Note: the PDK is modified. The flow below ran on IHP SG13G2 with a modified .lib file, in which the cells' delays, pin capacitances and power were randomly rescaled. The results are therefore not those of the original IHP SG13G2. The other PDK files (.lef, .gds, wire RC) are unchanged.

<file path="src/rtl/c2c_w_arbiter_if.sv">
// Core-to-cache write channel shared by requesters and the data cache.
// Masters drive we/sel/addr/data and hold them until ack; slaves return a single-cycle ack.
interface c2c_w #(
    parameter int XLEN = 32
);
    logic                we;
    logic [XLEN/8-1:0]   sel;
    logic [XLEN-1:0]     addr;
    logic [XLEN-1:0]     data;
    logic                ack;

    modport master (
        output we, sel, addr, data,
        input  ack
    );

    modport slave (
        input  we, sel, addr, data,
        output ack
    );
endinterface

</file>
<file path="src/rtl/c2c_w_arbiter.sv">
// Two-requester round-robin arbiter sharing one c2c_w write port into the data cache.
// The grant is registered and held until the cache acks, then priority rotates.
module c2c_w_arbiter #(
    parameter int XLEN = 32
) (
    input logic  clk,
    input logic  reset,
    c2c_w.slave  m0,
    c2c_w.slave  m1,
    c2c_w.master s
);
    localparam int SEL_W = XLEN / 8;

    typedef enum logic [1:0] {
        IDLE = 2'd0,
        GNT0 = 2'd1,
        GNT1 = 2'd2
    } state_t;

    state_t state;
    state_t next_state;
    logic   last_gnt;
    logic   next_last_gnt;

    // last_gnt=1 after reset so requester 0 wins the first contest
    always_ff @(posedge clk) begin
        if (reset) begin
            state    <= IDLE;
            last_gnt <= 1'b1;
        end else begin
            state    <= next_state;
            last_gnt <= next_last_gnt;
        end
    end

    always_comb begin
        next_state    = state;
        next_last_gnt = last_gnt;
        case (state)
            IDLE: begin
                if (m0.we && m1.we)
                    next_state = last_gnt ? GNT0 : GNT1;
                else if (m0.we)
                    next_state = GNT0;
                else if (m1.we)
                    next_state = GNT1;
            end
            GNT0: begin
                if (s.ack) begin
                    next_last_gnt = 1'b0;
                    if (m1.we)
                        next_state = GNT1;
                    else if (m0.we)
                        next_state = GNT0;
                    else
                        next_state = IDLE;
                end else if (!m0.we) begin
                    next_state = IDLE;
                end
            end
            GNT1: begin
                if (s.ack) begin
                    next_last_gnt = 1'b1;
                    if (m0.we)
                        next_state = GNT0;
                    else if (m1.we)
                        next_state = GNT1;
                    else
                        next_state = IDLE;
                end else if (!m1.we) begin
                    next_state = IDLE;
                end
            end
            default: next_state = IDLE;
        endcase
    end

    // Pure mux from the granted requester; nothing is buffered here
    always_comb begin
        s.we  = 1'b0;
        s.sel = {SEL_W{1'b0}};
        s.addr = {XLEN{1'b0}};
        s.data = {XLEN{1'b0}};
        m0.ack = 1'b0;
        m1.ack = 1'b0;
        case (state)
            GNT0: begin
                s.we   = m0.we;
                s.sel  = m0.sel;
                s.addr = m0.addr;
                s.data = m0.data;
                m0.ack = s.ack;
            end
            GNT1: begin
                s.we   = m1.we;
                s.sel  = m1.sel;
                s.addr = m1.addr;
                s.data = m1.data;
                m1.ack = s.ack;
            end
            default: ;
        endcase
    end
endmodule
</file>
<file path="src/flat_wrapper.sv">
// flat-port wrapper written by rule: the top's interface ports become plain ports
module c2c_w_arbiter_flat 
#(
    parameter int XLEN = 32
)
  (clk, reset, m0_we, m0_sel, m0_addr, m0_data, m0_ack, m1_we, m1_sel, m1_addr, m1_data, m1_ack, s_we, s_sel, s_addr, s_data, s_ack);
  c2c_w #(.XLEN(XLEN)) m0_i ();
  c2c_w #(.XLEN(XLEN)) m1_i ();
  c2c_w #(.XLEN(XLEN)) s_i ();
  input logic clk;
  input logic reset;
  input wire logic [$bits(m0_i.we)-1:0] m0_we;
  input wire logic [$bits(m0_i.sel)-1:0] m0_sel;
  input wire logic [$bits(m0_i.addr)-1:0] m0_addr;
  input wire logic [$bits(m0_i.data)-1:0] m0_data;
  output wire logic [$bits(m0_i.ack)-1:0] m0_ack;
  input wire logic [$bits(m1_i.we)-1:0] m1_we;
  input wire logic [$bits(m1_i.sel)-1:0] m1_sel;
  input wire logic [$bits(m1_i.addr)-1:0] m1_addr;
  input wire logic [$bits(m1_i.data)-1:0] m1_data;
  output wire logic [$bits(m1_i.ack)-1:0] m1_ack;
  output wire logic [$bits(s_i.we)-1:0] s_we;
  output wire logic [$bits(s_i.sel)-1:0] s_sel;
  output wire logic [$bits(s_i.addr)-1:0] s_addr;
  output wire logic [$bits(s_i.data)-1:0] s_data;
  input wire logic [$bits(s_i.ack)-1:0] s_ack;
  assign m0_i.we = m0_we;
  assign m0_i.sel = m0_sel;
  assign m0_i.addr = m0_addr;
  assign m0_i.data = m0_data;
  assign m0_ack = m0_i.ack;
  assign m1_i.we = m1_we;
  assign m1_i.sel = m1_sel;
  assign m1_i.addr = m1_addr;
  assign m1_i.data = m1_data;
  assign m1_ack = m1_i.ack;
  assign s_we = s_i.we;
  assign s_sel = s_i.sel;
  assign s_addr = s_i.addr;
  assign s_data = s_i.data;
  assign s_i.ack = s_ack;
  c2c_w_arbiter #(.XLEN(XLEN)) u_core (.clk(clk), .reset(reset), .m0(m0_i), .m1(m1_i), .s(s_i));
endmodule
</file>
<file path="config.mk">
export PLATFORM = ihp-sg13g2
export DESIGN_NAME = c2c_w_arbiter_flat
export DESIGN_NICKNAME = d
export VERILOG_FILES = /design/src/rtl/c2c_w_arbiter_if.sv /design/src/rtl/c2c_w_arbiter.sv /design/src/flat_wrapper.sv
export SDC_FILE = /design/constraint.sdc
export NUM_CORES = 1
export LEC_CHECK = 0
export BUFFER_PORTS_ARGS = -buffer_cell sg13g2_buf_2
export CORE_MARGIN = 35
export CORE_UTILIZATION = 31
export CTS_CLUSTER_DIAMETER = 200
export CTS_CLUSTER_SIZE = 6
export DETAILED_ROUTE_END_ITERATION = 7
export GPL_ROUTABILITY_DRIVEN = 1
export LIB_FILES = /design/modified/sg13g2_stdcell_typ_1p20V_25C.lib
export PLACE_DENSITY = 0.86
export SYNTH_ARGS = -nofsm -noshare
export SYNTH_HDL_FRONTEND = slang
export SYNTH_SLANG_ARGS = --single-unit
export TNS_END_PERCENT = 100
</file>
<file path="constraint.sdc">
create_clock -name clk -period 2.2 [get_ports clk]
set_input_delay 0.11 -clock clk [delete_from_list [all_inputs] [get_ports clk]]
set_output_delay 0.11 -clock clk [all_outputs]
set_load 0.005 [all_outputs]
</file>
<file path="ihp-sg13g2_excerpts/config.mk">
# Some lines of ihp-sg13g2/config.mk
# A value set with ?= is a default, which the design's own settings replace.
export DONT_USE_CELLS += \
sg13g2_lgcp_1 \
sg13g2_sighold \
sg13g2_slgcp_1 \
sg13g2_dfrbp_2
export IO_PLACER_V ?= Metal2
export IO_PLACER_H ?= Metal3
export CORE_MARGIN ?= 17.5
export PLACE_DENSITY ?= 0.65
export MIN_ROUTING_LAYER    ?= Metal2
export MAX_ROUTING_LAYER    ?= Metal5
</file>
<file path="ihp-sg13g2_excerpts/tech.lef">
# Some lines of ihp-sg13g2/lef/sg13g2_tech.lef
LAYER Metal2
  TYPE ROUTING ;
  DIRECTION VERTICAL ;
  PITCH 0.48 ;
  WIDTH 0.20 ;
END Metal2
LAYER Metal3
  TYPE ROUTING ;
  DIRECTION HORIZONTAL ;
  PITCH 0.42 ;
  WIDTH 0.20 ;
END Metal3
LAYER Metal4
  TYPE ROUTING ;
  DIRECTION VERTICAL ;
  PITCH 0.48 ;
  WIDTH 0.20 ;
END Metal4
LAYER Metal5
  TYPE ROUTING ;
  DIRECTION HORIZONTAL ;
  PITCH 0.42 ;
  WIDTH 0.20 ;
END Metal5
# Some lines of ihp-sg13g2/lef/sg13g2_stdcell.lef
SITE CoreSite
  CLASS CORE ;
  SIZE 0.48 BY 3.78 ;
END CoreSite
</file>
<file path="ihp-sg13g2_excerpts/setRC.tcl">
# Some lines of ihp-sg13g2/setRC.tcl
# Resistance in kohm and capacitance in pF, per um of wire. Final timing uses extracted values instead.
set_layer_rc -layer Metal2 -resistance 2.53519E-03 -capacitance 1.69121E-04
set_layer_rc -layer Metal3 -resistance 1.54329E-03 -capacitance 1.82832E-04
set_layer_rc -layer Metal4 -resistance 6.31424E-04 -capacitance 1.66454E-04
set_layer_rc -layer Metal5 -resistance 6.84051E-04 -capacitance 8.57431E-05
set_wire_rc -signal -resistance 2.07259E-03 -capacitance 1.73072E-04
set_wire_rc -clock -resistance 2.48603E-03 -capacitance 1.44812E-04
</file>
<file path="ihp-sg13g2_excerpts/modified/cells.lib">
/* Modified .lib (not the original IHP SG13G2 values) */
/* Excerpt of the modified library that the flow read. Cells: for some kinds of gate, the type with
   the most instances after synthesis (run 1). Some cells of the worst setup path after synthesis
   (run 1) are included. Delay tables are given for some arcs of that path, cut to the rows and
   columns near its slews and loads. Of an arc's conditions, only those that set its delay on the
   path are kept. The other tables are samples, cut to their first index points. Other cells,
   attributes and tables are omitted. */
/* /design/modified/sg13g2_stdcell_typ_1p20V_25C.lib (modified) */
library (sg13g2_stdcell_typ_1p20V_25C) {
  delay_model : table_lookup;
  capacitive_load_unit (1,pf);
  leakage_power_unit : "1pW";
  time_unit : "1ns";
  voltage_unit : "1V";
  nom_voltage : 1.2;
  power_lut_template (POWER_7x7ds1) {
    variable_1 : input_transition_time;
    variable_2 : total_output_net_capacitance;
  }
  lu_table_template (TIMING_DELAY_7x7ds1) {
    variable_1 : input_net_transition;
    variable_2 : total_output_net_capacitance;
  }
  power_lut_template (passive_POWER_7x1ds1) {
    variable_1 : input_transition_time;
  }
  cell (sg13g2_a221oi_1) {
    area : 14.5152;
    pin (Y) {
      direction : "output";
      function : "!((A1*A2)+(B1*B2)+C1)";
      timing () {
        related_pin : "B1";
        timing_sense : negative_unate;
        timing_type : combinational;
        when : "(A1 * !A2 * B2 * !C1)";
        cell_rise (TIMING_DELAY_7x7ds1) {
          index_1 ("0.0186, 0.0966");
          index_2 ("0.001, 0.0234, 0.039");
          values ( \
            "0.132655, 0.411762, 0.602964", \
            "0.169726, 0.45307, 0.645102" \
          );
        }
      }
    }
    pin (A1) {
      direction : "input";
      capacitance : 0.00433116;
    }
    pin (A2) {
      direction : "input";
      capacitance : 0.00438361;
    }
    pin (B1) {
      direction : "input";
      capacitance : 0.00426981;
    }
    pin (B2) {
      direction : "input";
      capacitance : 0.00441006;
    }
    pin (C1) {
      direction : "input";
      capacitance : 0.00416961;
    }
  }
  cell (sg13g2_a22oi_1) {
    area : 10.8486;
    cell_leakage_power : 198.577;
    pin (Y) {
      direction : "output";
      function : "!((A1*A2)+(B1*B2))";
      internal_power () {
        related_pin : "B2";
        rise_power (POWER_7x7ds1) {
          index_1 ("0.0186, 0.0966, 0.174");
          index_2 ("0.001, 0.0234");
          values ( \
            "0.00419729, 0.00459363", \
            "0.00376776, 0.00422686", \
            "0.00385277, 0.00419538" \
          );
        }
      }
    }
    pin (A1) {
      direction : "input";
      capacitance : 0.00453127;
    }
    pin (A2) {
      direction : "input";
      capacitance : 0.00451971;
    }
    pin (B1) {
      direction : "input";
      capacitance : 0.00443529;
    }
    pin (B2) {
      direction : "input";
      capacitance : 0.00440247;
    }
  }
  cell (sg13g2_and2_1) {
    area : 9.072;
    cell_leakage_power : 166.508;
    pin (X) {
      direction : "output";
      function : "(A*B)";
      timing () {
        related_pin : "A";
        timing_sense : positive_unate;
        timing_type : combinational;
        cell_rise (TIMING_DELAY_7x7ds1) {
          index_1 ("0.0186, 0.0966, 0.174");
          index_2 ("0.001, 0.0234");
          values ( \
            "0.0934795, 0.190466", \
            "0.138867, 0.237225", \
            "0.168652, 0.268175" \
          );
        }
      }
    }
    pin (A) {
      direction : "input";
      capacitance : 0.00282224;
    }
    pin (B) {
      direction : "input";
      capacitance : 0.00281509;
    }
  }
  cell (sg13g2_buf_2) {
    area : 9.072;
    cell_leakage_power : 148.867;
    pin (X) {
      direction : "output";
      function : "A";
    }
    pin (A) {
      direction : "input";
      capacitance : 0.00340504;
    }
  }
  cell (sg13g2_buf_4) {
    area : 14.5152;
    pin (X) {
      direction : "output";
      function : "A";
      timing () {
        related_pin : "A";
        timing_sense : positive_unate;
        timing_type : combinational;
        cell_rise (TIMING_DELAY_7x7ds1) {
          index_1 ("0.0186, 0.0966, 0.174");
          index_2 ("0.001, 0.0936, 0.156");
          values ( \
            "0.0935388, 0.193343, 0.251452", \
            "0.148582, 0.249947, 0.307754", \
            "0.187531, 0.292161, 0.349745" \
          );
        }
      }
    }
    pin (A) {
      direction : "input";
      capacitance : 0.00481279;
    }
  }
  cell (sg13g2_dfrbpq_1) {
    area : 48.9888;
    cell_leakage_power : 724.933;
    pin (Q) {
      direction : "output";
      function : "IQ";
      timing () {
        related_pin : "CLK";
        timing_sense : non_unate;
        timing_type : rising_edge;
        cell_rise (TIMING_DELAY_7x7ds1) {
          index_1 ("0.0186, 0.0966");
          index_2 ("0.0234, 0.039, 0.0648");
          values ( \
            "0.190538, 0.22779, 0.289598", \
            "0.223344, 0.260695, 0.322196" \
          );
        }
      }
    }
    pin (CLK) {
      direction : "input";
      capacitance : 0.00382216;
      internal_power () {
        rise_power (passive_POWER_7x1ds1) {
          index_1 ("0.0186, 0.0966, 0.174");
          values ( \
            "0.0131457, 0.012686, 0.0127174" \
          );
        }
      }
    }
    pin (D) {
      direction : "input";
      capacitance : 0.00195908;
    }
    pin (RESET_B) {
      direction : "input";
      capacitance : 0.00701959;
    }
    ff (IQ,IQN) {
      clear : "RESET_B'";
      clocked_on : "CLK";
      next_state : "D";
    }
  }
  cell (sg13g2_inv_1) {
    area : 5.4432;
    cell_leakage_power : 55.4428;
    pin (Y) {
      direction : "output";
      function : "!(A)";
      timing () {
        related_pin : "A";
        timing_sense : negative_unate;
        timing_type : combinational;
        cell_fall (TIMING_DELAY_7x7ds1) {
          index_1 ("0.0966, 0.174, 0.3294");
          index_2 ("0.001, 0.0234");
          values ( \
            "0.040081, 0.119028", \
            "0.0509109, 0.153414", \
            "0.0646078, 0.204868" \
          );
        }
      }
      internal_power () {
        related_pin : "A";
        rise_power (POWER_7x7ds1) {
          index_1 ("0.0186, 0.0966");
          index_2 ("0.001, 0.0234, 0.039");
          values ( \
            "0.00176131, 0.00226493, 0.00225801", \
            "0.00176079, 0.00198459, 0.00207351" \
          );
        }
      }
    }
    pin (A) {
      direction : "input";
      capacitance : 0.00401443;
    }
  }
  cell (sg13g2_nand2_2) {
    area : 10.8864;
    pin (Y) {
      direction : "output";
      function : "!(A*B)";
      timing () {
        related_pin : "B";
        timing_sense : negative_unate;
        timing_type : combinational;
        cell_fall (TIMING_DELAY_7x7ds1) {
          index_1 ("0.0186, 0.0966, 0.174");
          index_2 ("0.001, 0.0468");
          values ( \
            "0.0338752, 0.134517", \
            "0.0579291, 0.171855", \
            "0.0714336, 0.20372" \
          );
        }
      }
    }
    pin (A) {
      direction : "input";
      capacitance : 0.00609487;
    }
    pin (B) {
      direction : "input";
      capacitance : 0.00622731;
    }
  }
  cell (sg13g2_nand2b_1) {
    area : 9.072;
    cell_leakage_power : 95.1773;
    pin (Y) {
      direction : "output";
      function : "!(!A_N*B)";
    }
    pin (A_N) {
      direction : "input";
      capacitance : 0.00244398;
    }
    pin (B) {
      direction : "input";
      capacitance : 0.00329765;
    }
  }
  cell (sg13g2_nor2b_1) {
    area : 9.072;
    cell_leakage_power : 192.782;
    pin (Y) {
      direction : "output";
      function : "!(A+!B_N)";
    }
    pin (A) {
      direction : "input";
      capacitance : 0.00318659;
    }
    pin (B_N) {
      direction : "input";
      capacitance : 0.00246986;
    }
  }
  cell (sg13g2_nor2b_2) {
    area : 12.7008;
    pin (Y) {
      direction : "output";
      function : "!(A+!B_N)";
      timing () {
        related_pin : "B_N";
        timing_sense : positive_unate;
        timing_type : combinational;
        cell_rise (TIMING_DELAY_7x7ds1) {
          index_1 ("0.0186, 0.0966, 0.174, 0.3294");
          index_2 ("0.001, 0.0468, 0.078");
          values ( \
            "0.103696, 0.282456, 0.40099", \
            "0.153891, 0.332808, 0.451717", \
            "0.187216, 0.367179, 0.486042", \
            "0.236143, 0.418217, 0.53713" \
          );
        }
      }
    }
    pin (A) {
      direction : "input";
      capacitance : 0.0061821;
    }
    pin (B_N) {
      direction : "input";
      capacitance : 0.00292171;
    }
  }
  cell (sg13g2_o21ai_1) {
    area : 9.072;
    cell_leakage_power : 150.702;
    pin (Y) {
      direction : "output";
      function : "!((A1+A2)*B1)";
      timing () {
        related_pin : "A1";
        timing_sense : negative_unate;
        timing_type : combinational;
        cell_rise (TIMING_DELAY_7x7ds1) {
          index_1 ("0.0186, 0.0966");
          index_2 ("0.001, 0.0234");
          values ( \
            "0.0581521, 0.194555", \
            "0.082953, 0.222748" \
          );
        }
      }
    }
    pin (A1) {
      direction : "input";
      capacitance : 0.00370871;
    }
    pin (A2) {
      direction : "input";
      capacitance : 0.00367466;
    }
    pin (B1) {
      direction : "input";
      capacitance : 0.00353059;
    }
  }
  cell (sg13g2_or3_1) {
    area : 12.7008;
    cell_leakage_power : 128.019;
    pin (X) {
      direction : "output";
      function : "(A+B+C)";
      timing () {
        related_pin : "A";
        timing_sense : positive_unate;
        timing_type : combinational;
        cell_rise (TIMING_DELAY_7x7ds1) {
          index_1 ("0.0186, 0.0966");
          index_2 ("0.001, 0.0234");
          values ( \
            "0.0787588, 0.16128", \
            "0.128639, 0.211642" \
          );
        }
      }
    }
    pin (A) {
      direction : "input";
      capacitance : 0.00363192;
    }
    pin (B) {
      direction : "input";
      capacitance : 0.00353868;
    }
    pin (C) {
      direction : "input";
      capacitance : 0.00336431;
    }
  }
  cell (sg13g2_tiehi) {
    area : 7.2576;
    cell_leakage_power : 80.1312;
    pin (L_HI) {
      direction : "output";
      function : "1";
    }
  }
}
</file>
Results with the modified .lib:
### After elaboration in Yosys (flattened, before gate mapping)

Cells that the tools add are included.

| storage, ports and cells | value |
|---|---|
| flip-flop bits (word level) | 3 |
| input port bits | 141 |
| output and inout port bits | 71 |
| logic and storage cells | 36 |

| operators by class | value |
|---|---|
| eq/ne operators | 7 |
| mux-type cells | 22 |
| reductions and logical operators | 5 |

Operator list:

| kind | number |
|---|---|
| one-hot mux 32 bit (2 select lines) | 2 |
| 2-to-1 mux 2 bit | 11 |
| one-hot mux 4 bit (2 select lines) | 1 |
| inequality test 3 bit, second input constant | 2 |
| one-hot mux 2 bit (3 select lines) | 1 |
| AND reduction 3 bit | 2 |
| 2-to-1 mux 1 bit | 5 |
| inequality test 2 bit, second input constant | 2 |
| inequality test 4 x 3 -> 1 bit, second input constant | 1 |
| one-hot mux 1 bit (2 select lines) | 2 |
| == test 2 x 1 -> 1 bit, second input constant | 1 |
| == test 2 bit, second input constant | 1 |
| zero test 2 bit | 1 |
| nonzero test 2 bit | 1 |
| logical AND 1 bit | 1 |

### Depth between registers and ports, before layout

Gate-level depths: netlist (run 1).

| logic depth | value |
|---|---|
| depth after elaboration | 4 |
| mapped depth | 7 |
| gate-level depth less buffers | 4 |

### Worst setup path after synthesis (run 1)

No wires, ideal clock.

| timing path | value |
|---|---|
| path type | register -> register |
| from | register u_core.state[0] |
| to | register u_core.last_gnt |
| library setup time | 0.107 ns |
| arrival time | 0.958 ns |
| path slack | 1.134 ns |
| cell stages (with the launch flop) | 7 |
| period minus slack after synthesis | 1.066 ns |
| path through | dfrbpq_1 -> nor2b_2 -> buf_4 -> buf_8 -> nand2_2 -> a221oi_1 -> inv_1 |

| on the way | value |
|---|---|
| cells in the longest elaborated chain, start to end | 3 |
| elaborated cells on any way between the ends | 7 |

Ends and longest elaborated chain:

| element | RTL line | text |
|---|---|---|
| start: declaration | c2c_w_arbiter.sv:20 | `state_t state;` |
| start signal: assignment | c2c_w_arbiter.sv:31 | `state <= next_state;` |
| == test 2 bit / == test 2 x 1 -> 1 bit (equally long branches) | c2c_w_arbiter.sv:39 | `case (state)` |
| inequality test 2 bit (no source line) / nonzero test 2 bit (equally long branches) | - |  |
| AND reduction 3 bit (no source line) | - |  |
| end signal: assignment | c2c_w_arbiter.sv:32 | `last_gnt <= next_last_gnt;` |
| end: declaration | c2c_w_arbiter.sv:22 | `logic last_gnt;` |

Parallel ways exist; a longest one is shown, timed or not.
A chain may end at the register's enable or synchronous reset.

### Final worst setup path (run 1)

| timing path | value |
|---|---|
| from | register u_core.state[1] |
| to | output s_data[3] |

| on the way | value |
|---|---|
| cells in the longest elaborated chain, start to end | 2 |
| elaborated cells on any way between the ends | 3 |

Ends and longest elaborated chain:

| element | RTL line | text |
|---|---|---|
| == test 2 bit / == test 2 x 1 -> 1 bit (equally long branches) | c2c_w_arbiter.sv:86 | `case (state)` |
| one-hot mux 32 bit (2 select lines) * | c2c_w_arbiter.sv:86 |  |
| end: declaration | flat_wrapper.sv:25 | `output wire logic [$bits(s_i.data)-1:0] s_data;` |

Every way passes the cells marked *; elsewhere a longest branch is shown, timed or not.

### Cells and area after synthesis (run 1), for the excerpt's cell types

Instances and area:

| cell | number | area (um^2) |
|---|---|---|
| inv_1 | 73 | 397.4 |
| a22oi_1 | 70 | 759.4 |
| buf_2 | 12 | 108.9 |
| dfrbpq_1 | 3 | 147.0 |
| nor2b_1 | 3 | 27.2 |
| and2_1 | 2 | 18.1 |
| nand2b_1 | 2 | 18.1 |
| a221oi_1 | 1 | 14.5 |
| buf_4 | 1 | 14.5 |
| nor2b_2 | 1 | 12.7 |
| or3_1 | 1 | 12.7 |
| nand2_2 | 1 | 10.9 |
| o21ai_1 | 1 | 9.1 |
| tiehi | 1 | 7.3 |
| other types (9) | 13 | 165.1 |
| all cells | 185 | 1722.8 |

### Cell delays on the worst setup path before layout (run 1)

No wires, ideal clock.

| start of the path | value |
|---|---|
| path type | register -> register |
| clock arrival at the launching flip-flop | 0.0000 ns |

Arc by arc:

| cell | arc | edge in and out | slew at the input (ns) | output load (pF) | cell delay (ns) | output arrival (ns) |
|---|---|---|---|---|---|---|
| dfrbpq_1 | CLK->Q | rise->rise | 0.0000 | 0.0293 | 0.1967 | 0.1967 |
| nor2b_2 | B_N->Y | rise->rise | 0.1089 | 0.0050 | 0.1749 | 0.3716 |
| buf_4 | A->X | rise->rise | 0.0666 | 0.0321 | 0.1613 | 0.5329 |
| buf_8 | A->X | rise->rise | 0.0662 | 0.0482 | 0.1288 | 0.6617 |
| nand2_2 | B->Y | rise->fall | 0.0516 | 0.0082 | 0.0608 | 0.7225 |
| a221oi_1 | B1->Y | fall->rise | 0.0400 | 0.0041 | 0.1815 | 0.9040 |
| inv_1 | A->Y | rise->fall | 0.1685 | 0.0020 | 0.0545 | 0.9585 |

| at the end point | value |
|---|---|
| arrival time | 0.9585 ns |
| required time | 2.0930 ns |
| path slack | 1.1345 ns |

Results with the modified .lib:
==> results.py, run 1 <==
metrics = {
    "synthesis": {
        "syn_area_um2": 1730,
        "synth_top_area_frac": 0.441,
        "ys_seq_elements": 3,
        "netlist_instances": 185,
        "yosysUniqueCellTypes": 23,
        "seq_area_frac_synth": 0.0853,
        "synth_area_leaders": "a22oi_1, inv_1, dfrbpq_1",
        "ys_area_um2": 1720,
        "avgSynthCellArea_um2": 9.33,
        "ys_warn_count": 1,
        "yosysTopAreaCell": "a22oi_1",
    },
    "power_and_ir_drop": {
        "switching_share": 0.327,
        "switchingPower_mw": 0.216,
        "power_density_nw_per_um2": 179,
        "peakVddDrop_mv": 1.18,
        "p_int_mw": 0.445,
        "cellLeakagePower_nw": 133,
        "combPwrFrac": 0.696,
        "power.share.clock": 0.159,
        "sequentialPowerShare": 0.144,
    },
    "floorplanning": {
        "dieArea_um2": 20900,
        "die_w_um": 145,
        "num_rows": 18,
        "taps": 0,
        "die_h_um": 145,
        "core-area_um2": 5060,
        "initial_core_util": 0.341,
        "io_pins": 212,
    },
    "cts": {
        "cts.sinks": 3,
        "postCtsHoldBufs": 0,
        "htreeDepth": 1,
        "post-cts-setup-buffer-count": 0,
        "ctsRootBufferMaster": "buf_4",
        "cts_resized": 0,
        "path_clk_slew_ns": 0.04,
        "numCtsBuffers": 3,
        "clock_path_buffers": 2,
        "clkLatencyLatePin_ns": 0.22,
        "cts_tree": "built",
    },
    "sta": {
        "tns_ns": 0,
        "worstMarginPinSlew_ns": 0.276,
        "finalCriticalPeriod_ns": 1.87,
        "fanout_violations": 0,
        "whs_ns": 0.0758,
        "relSlewSlack": 0.890,
        "hold_violations": 0,
        "rsz0062_at_grt": "false",
        "period_share": 0.848,
        "fmax_mhz": 536,
        "setup_viol": 0,
        "slew_violations": 0,
        "fin_skew_ns": 0.00557,
    },
    "job": {
        "maxCapViolations": 0,
    },
    "drt": {
        "vias": 2008,
        "drt_iter0_drc": 209,
        "dr_wl_metal3_um": 8140,
        "drt_wl_total_um": 14000,
        "metal2_length_um": 5720,
        "ant_nets": 0,
        "detail_route.wl_per_cell_um": 34.1,
        "drcViolationCount": 0,
        "dr_wl_metal4_um": 160,
        "routed_via_density": 4.89,
        "drt-pass1-iter-count": 4,
    },
    "worst_setup_path": {
        "crit_path_max_incr_delay_ns": 0.32,
        "r2r_cells": 5,
        "crit_chain": "inv_1 -> nor2_2 -> buf_1 -> buf_1 -> a22oi_1 -> inv_1 -> buf_2",
        "path_max_fanout": 8,
        "worstSetupEndpointType": "output pin",
        "start_kind": "register",
        "arrival_ns": 1.76,
        "critPathSlowestCell": "buf_1",
        "critPathRequiredTime_ns": 2.09,
        "worstSetupPathType": "reg -> out",
    },
    "grt": {
        "antenna_found_initial": 0,
        "grt_pass1_wl_um": 17800,
        "grt_usage": 0.0828,
        "grt_max_degree": 9,
        "grt_overflow_total": 0,
        "grt_pass1_vias": 1925,
    },
    "cells_and_area": {
        "area_growth_pct": 114,
        "fillers": 262,
        "diodes": 0,
        "drive_above_1_share": 0.530,
        "nets": 553,
    },
    "worst_hold_path": {
        "holdPathStages": 2,
        "min-delay-path-class": "in -> reg",
    },
    "place": {
        "io_buffers": 211,
        "hpwl_um": 13200,
        "gp_congestion": 0.654,
    },
    "run_status": {
        "status": "complete, no violations",
    },
}
## final timing paths
kind	start	endpoint	slack (ns)
min	reset	u_core.state[0]	0.08
min reg2reg	u_core.last_gnt	u_core.last_gnt	0.37
max reg2reg	u_core.state[0]	u_core.last_gnt	1.00
max	u_core.state[1]	s_data[3]	0.33
## sequential cells by signal, indices dropped and copies added, names as in the netlist
register and cells:
u_core.state 2, u_core.last_gnt 1
## critical path, delay by kind of cell (launching register included)
| family | cells | cell delay (ns) |
|---|---|---|
| AOI/OAI and AO/OA | 1 | 0.21 |
| and+or+nand+nor | 1 | 0.22 |
| buffers and inverters | 5 | 0.87 |
| DFF | 1 | 0.23 |
## synthesized netlist by cell type, drive strengths merged
cell type / number
a22oi: 70
a221oi: 1
o21ai: 1
nand2: 2
a21oi: 3
nand3b: 1
or3: 1
tiehi: 1
nor2b: 4
buf: 16
nor2: 2
nand2b: 2
dfrbpq: 3
nand3: 1
nor4: 1
and2: 2
inv: 73
nor3: 1
## area by class of cell
class	instances	area (um2)	share of cell area
clock inverters	1	5.44	0.00147
flip-flops and latches	3	147	0.0397
inverters	73	397	0.107
tie cells	3	21.8	0.00589
clock buffers	3	43.5	0.0118
repair buffers	236	2100	0.569
multi-input cells	92	980	0.265
## layout by cell type, fill, tap and decap left out, types with 2 or more instances in the layout
| master | count |
|---|---|
| a21oi_1 | 3 |
| a22oi_1 | 70 |
| and2_1 | 2 |
| buf_1 | 24 |
| buf_2 | 211 |
| buf_4 | 4 |
| dfrbpq_1 | 3 |
| inv_1 | 74 |
| nand2b_1 | 2 |
| nor2b_1 | 3 |
| tiehi | 3 |
## cells by family after synthesis
group	after synthesis	synth area share
DFF	3	0.0853
other	1	0.00421
buffers and inverters	89	0.343
and+or+nand+nor	17	0.0969
AOI/OAI and AO/OA	75	0.470
## power by group through the flow
stage	sequential (mW)	clock, mW	combinational [mW]
3_5_place_dp	0.0965	0	0.457
4_1_cts	0.0956	0.106	0.458
5_1_grt	0.0961	0.109	0.487
6_report	0.0955	0.105	0.460
2_1_floorplan	0.0953	0	0.178
3_3_place_gp	0.0960	0	0.451
## per-stage QoR
step / util / cell area [um2] / instances / setup WS [ns] / total power, mW
floorplan: - / 1740 / 187 / 1.13 / 0.273
global placement: 0.721 / 3650 / 407 / 0.640 / 0.547
detailed placement: 0.721 / 3650 / 407 / 0.566 / 0.554
CTS: 0.730 / 3700 / 411 / 0.323 / 0.660
global route: 0.730 / 3700 / 411 / 0.183 / 0.692
finish: 0.730 / 3700 / 411 / 0.334 / 0.661
## routing by layer
layer,global-route usage,part of all wire,vias up
Metal1,-,-,1073
Metal2,0.156,0.41,899
Metal3,0.173,0.58,36
Metal4,0,0.011,0
Metal5,0,0,-
(Power assumes the default switching activity.)
==> inputs of run 2 (changes only) <==
- CORE_UTILIZATION: 31 -> 26
- PLACE_DENSITY: 0.86 -> 0.77
- clock period: 2.2 -> 1.5 ns (I/O delays scaled with it)
Results with the modified .lib:
==> run 2 against run 1 <==
Core utilization fell by 9.9 points. Clock power rose by 49%. Via count fell by 1.6%.
==> results.py, run 2 (synthesis gave the netlist of run 1 again) <==
metrics = {
    "sta": {
        "relSlewSlack": 0.918,
        "fanout_violations": 0,
        "finalCriticalPeriod_ns": 1.45,
        "fin_skew_ns": 0.00224,
        "worstMarginPinSlew_ns": 0.206,
        "period_share": 0.964,
        "fmax_mhz": 692,
        "tns_ns": 0,
        "setup_viol": 0,
        "rsz0062_at_grt": "true",
        "slew_violations": 0,
        "hold_violations": 0,
    },
    "drt": {
        "dr_wl_metal4_um": 290,
        "drcViolationCount": 0,
        "drt_iter0_drc": 177,
        "vias": 1975,
        "detail_route.wl_per_cell_um": 34.9,
        "drt_wl_total_um": 14400,
        "ant_nets": 0,
        "dr_wl_metal3_um": 7730,
        "routed_via_density": 4.77,
        "metal2_length_um": 6420,
        "drt-pass1-iter-count": 4,
    },
    "cells_and_area": {
        "fillers": 352,
        "final_cell_mix": "buf_2, inv_1, a22oi_1",
        "nets": 556,
        "diodes": 0,
        "area_growth_pct": 125,
        "final_cells": 414,
        "top_register": "u_core.state",
        "final_common_cell": "buf_2",
        "largest_reg_flops": 2,
        "multiInputGateArea_um2": 980,
        "regArea_um2": 151,
        "reg.largest.list": "u_core.state: 2 flops, u_core.last_gnt: 1 flops",
        "drive_above_1_share": 0.580,
    },
    "cts": {
        "numCtsBuffers": 3,
        "path_clk_slew_ns": 0.04,
        "postCtsHoldBufs": 0,
        "cts.sinks": 3,
        "clkLatencyLatePin_ns": 0.22,
        "htreeDepth": 1,
        "clock_path_buffers": 2,
        "cts_tree": "built",
        "ctsRootBufferMaster": "buf_4",
    },
    "power_and_ir_drop": {
        "power_mw": 1.03,
        "peakVddDrop_mv": 2.47,
        "cellLeakagePower_nw": 208,
        "power_density_nw_per_um2": 267,
    },
    "grt": {
        "grt_overflow_total": 0,
        "grt_usage": 0.0775,
        "antenna_found_initial": 0,
        "grt_pass1_vias": 1971,
        "grt_pass1_wl_um": 18400,
        "grt_max_degree": 9,
    },
    "place": {
        "dp.cells": 408,
        "hpwl_um": 13400,
        "io_buffers": 211,
        "gp_congestion": 0.661,
    },
    "worst_setup_path": {
        "worstSetupPathType": "reg -> out",
        "start_kind": "register",
        "path_max_fanout": 8,
        "arrival_ns": 1.37,
        "critPathRequiredTime_ns": 1.42,
        "worstSetupEndpointType": "output pin",
    },
    "floorplanning": {
        "taps": 0,
        "die_w_um": 151,
        "core-area_um2": 6130,
        "initial_core_util": 0.281,
        "dieArea_um2": 22900,
        "num_rows": 20,
        "io_pins": 212,
        "die_h_um": 151,
    },
    "run_status": {
        "status": "complete, no violations",
    },
    "worst_hold_path": {
        "min-delay-path-class": "in -> reg",
    },
    "job": {
        "maxCapViolations": 0,
    },
}
[run 2: report_power, final]
| part | switching [mW] | internal (mW) | total, mW |
|---|---|---|---|
| clock network | 0.0375 | 0.119 | 0.156 |
| registers | 0.00710 | 0.135 | 0.142 |
| logic | 0.279 | 0.458 | 0.737 |
| total | 0.324 | 0.711 | 1.03 |
[run 2: per-layer routing]
layer / up-vias / part of all wire / track usage
Metal5: - / 0 / 0
Metal4: 0 / 0.020 / 0
Metal3: 39 / 0.54 / 0.151
Metal2: 858 / 0.44 / 0.159
Metal1: 1078 / - / -
[run 2: what timing repair did]
action,in CTS,in global routing
gates resized for setup,20,18
setup endpoints to repair,61,65
cloned,0,0
setup buffers,0,2
pin swaps,0,3
[run 2: critical path, stage by stage, from the launching register on]
cell and delay [ns]:
dfrbpq_2 0.21, nor2b_2 0.27, buf_8 0.19, buf_2 0.18
a22oi_1 0.14, inv_1 0.05, buf_2 0.11
[run 2: area by class of cell]
class / count / area share
multi-input combinational: 92 / 0.253
inverter: 73 / 0.103
sequential: 3 / 0.0389
tie: 3 / 0.00562
timing repair buffer: 239 / 0.588
clock inverter: 1 / 0.00140
clock buffer: 3 / 0.0112
[run 2: final timing paths]
check        cells past startpoint         endpoint  slack [ns]             from
min                              2  u_core.state[1]        0.04            reset
min reg2reg                      2  u_core.state[1]        0.36  u_core.state[1]
max                              6        s_addr[7]        0.05  u_core.state[0]
max reg2reg                      5  u_core.last_gnt        0.38  u_core.state[0]
[run 2: metrics by stage]
step           utilization  hold WS (ns)  instance area, um2  setup WS (ns)
2_1_floorplan            -         0.139                1740          0.434
3_3_place_gp         0.596         0.263                3660          0.141
3_5_place_dp         0.596         0.263                3660          0.125
4_1_cts              0.612        0.0329                3750       -0.00556
5_1_grt              0.632        0.0285                3880        -0.0339
6_report             0.632        0.0362                3880         0.0539
==> inputs of run 3 (changes only) <==
- CORE_MARGIN: 35 -> unset
Results with the modified .lib:
==> run 3 against run 2 <==
Clock-buffer cell count stayed put. Maximum frequency increased by 3.5%. Clock power is essentially flat. Wire length decreased by 29%. Sequential share of layout area barely moved. Sequential power is essentially flat. Final area down 0.37%. Core utilization down 3.2 points. Critical path type unchanged. Largest power group unchanged. Critical path depth up 1. Sequential cell count unchanged. Total power fell by 3.1%.
==> results.py, run 3 (synthesis gave the netlist of run 1 again) <==
metrics = {
    "run_status": {
        "status": "complete, no violations",
    },
    "cells_and_area": {
        "finalInstanceArea_um2": 3860,
        "postLayoutCoreUtil": 0.600,
        "reg.largest.list": "u_core.state: 2 flops, u_core.last_gnt: 1 flops",
        "final_common_cell": "buf_2",
        "final_cells": 414,
        "fillers": 403,
        "drive_above_1_share": 0.580,
        "diodes": 0,
        "nets": 556,
        "largest_reg_flops": 2,
        "area_growth_pct": 124,
        "final_cell_mix": "buf_2, inv_1, a22oi_1",
        "top_register": "u_core.state",
    },
    "cts": {
        "cts.sinks": 3,
        "clkLatencyLatePin_ns": 0.22,
        "cts_tree": "built",
        "path_clk_slew_ns": 0.04,
        "clock_path_buffers": 2,
        "htreeDepth": 1,
        "ctsRootBufferMaster": "buf_4",
        "numCtsBuffers": 3,
        "post-cts-setup-buffer-count": 0,
    },
    "sta": {
        "hold_violations": 0,
        "fanout_violations": 0,
        "rsz0062_at_grt": "false",
        "fin_skew_ns": 0.00579,
        "relSlewSlack": 0.922,
        "fmax_mhz": 716,
        "fin_ws_ns": 0.103,
        "worstMarginPinSlew_ns": 0.196,
        "tns_ns": 0,
        "slew_violations": 0,
        "finalCriticalPeriod_ns": 1.40,
        "setup_viol": 0,
        "period_share": 0.931,
    },
    "power_and_ir_drop": {
        "peakVddDrop_mv": 2.00,
        "power_density_nw_per_um2": 260,
        "cellLeakagePower_nw": 228,
    },
    "worst_setup_path": {
        "worstSetupPathType": "reg -> out",
        "start_kind": "register",
        "critPathRequiredTime_ns": 1.42,
        "worstSetupEndpointType": "output pin",
        "crit_chain": "inv_1 -> nor2_2 -> buf_8 -> buf_4 -> a22oi_1 -> inv_1 -> buf_2",
        "arrival_ns": 1.32,
        "cpMostUsedCell": "inv_1",
        "path_max_fanout": 8,
        "critPathSlowestCell": "dfrbpq_2",
        "crit_path_max_incr_delay_ns": 0.20,
    },
    "drt": {
        "drt-pass1-iter-count": 4,
        "vias": 2006,
        "ant_nets": 0,
        "drt_wl_total_um": 10300,
        "routed_via_density": 4.85,
        "drt_iter0_drc": 111,
        "drcViolationCount": 0,
        "detail_route.wl_per_cell_um": 24.8,
    },
    "floorplanning": {
        "taps": 0,
        "dieArea_um2": 13600,
        "initial_core_util": 0.268,
        "io_pins": 212,
        "num_rows": 21,
        "core-area_um2": 6440,
        "die_w_um": 116,
        "die_h_um": 116,
    },
    "place": {
        "dp_slack_ns": 0.0824,
        "io_buffers": 211,
        "dp.cells": 410,
        "gp_congestion": 0.628,
        "hpwl_um": 9200,
        "dpl_cell_area_um2": 3700,
    },
    "grt": {
        "grt_pass1_wl_um": 14700,
        "grt_max_degree": 9,
        "grt_overflow_total": 0,
        "grt_usage": 0.0982,
        "antenna_found_initial": 0,
        "grt_pass1_vias": 2035,
    },
    "worst_hold_path": {
        "min-delay-path-class": "in -> reg",
    },
    "job": {
        "maxCapViolations": 0,
    },
}
-- run 3: routing by layer --
layer | up-vias | routed length (um) | global-route usage
Metal1 | 1080 | - | -
Metal2 | 882 | 5480 | 0.250
Metal3 | 44 | 4560 | 0.155
Metal5 | - | 0 | 0
Metal4 | 0 | 231 | 0
-- run 3: cell type report --
cell class	instances	area (um2)	area share
clock inverters	1	5.44	0.00141
flip-flops and latches	3	151	0.0390
clock buffers	3	43.5	0.0113
inverters	73	397	0.103
multi-input cells	92	980	0.254
repair buffers	239	2260	0.586
tie cells	3	21.8	0.00564
-- run 3: path summary, 6_finish.rpt --
check / start / to / slack [ns] / cells past startpoint
setup / recovery: u_core.state[1] / s_data[16] / 0.10 / 7
hold / removal: reset / u_core.state[1] / 0.04 / 2
setup reg to reg: u_core.state[0] / u_core.last_gnt / 0.44 / 5
hold reg to reg: u_core.state[1] / u_core.state[1] / 0.35 / 2
-- run 3: where the power goes --
part	switching [mW]	total, mW	internal [mW]
Sequential	0.00666	0.142	0.135
Combinational	0.256	0.707	0.451
Clock	0.0356	0.154	0.118
-- run 3: repair_timing --
| action | CTS | global route |
|---|---|---|
| cloned | 0 | 0 |
| setup endpoints to repair | 59 | 65 |
| resized for setup | 17 | 16 |
| hold buffers | 0 | 0 |
| pin swaps | 0 | 2 |
| hold endpoints to repair | 0 | 0 |
-- run 3: metrics by stage --
stage | hold slack, ns | power [mW]
floorplan | 0.139 | 0.401
global placement | 0.267 | 0.796
detailed placement | 0.266 | 0.802
CTS | 0.0363 | 0.975
global route | 0.0406 | 1.06
finish | 0.0383 | 1.00
-- run 3: critical path, delay by kind of cell (launching register included) --
family | cells | cell delay (ns)
and+or+nand+nor | 1 | 0.17
DFF | 1 | 0.20
AOI/OAI and AO/OA | 1 | 0.14
buffers and inverters | 5 | 0.59
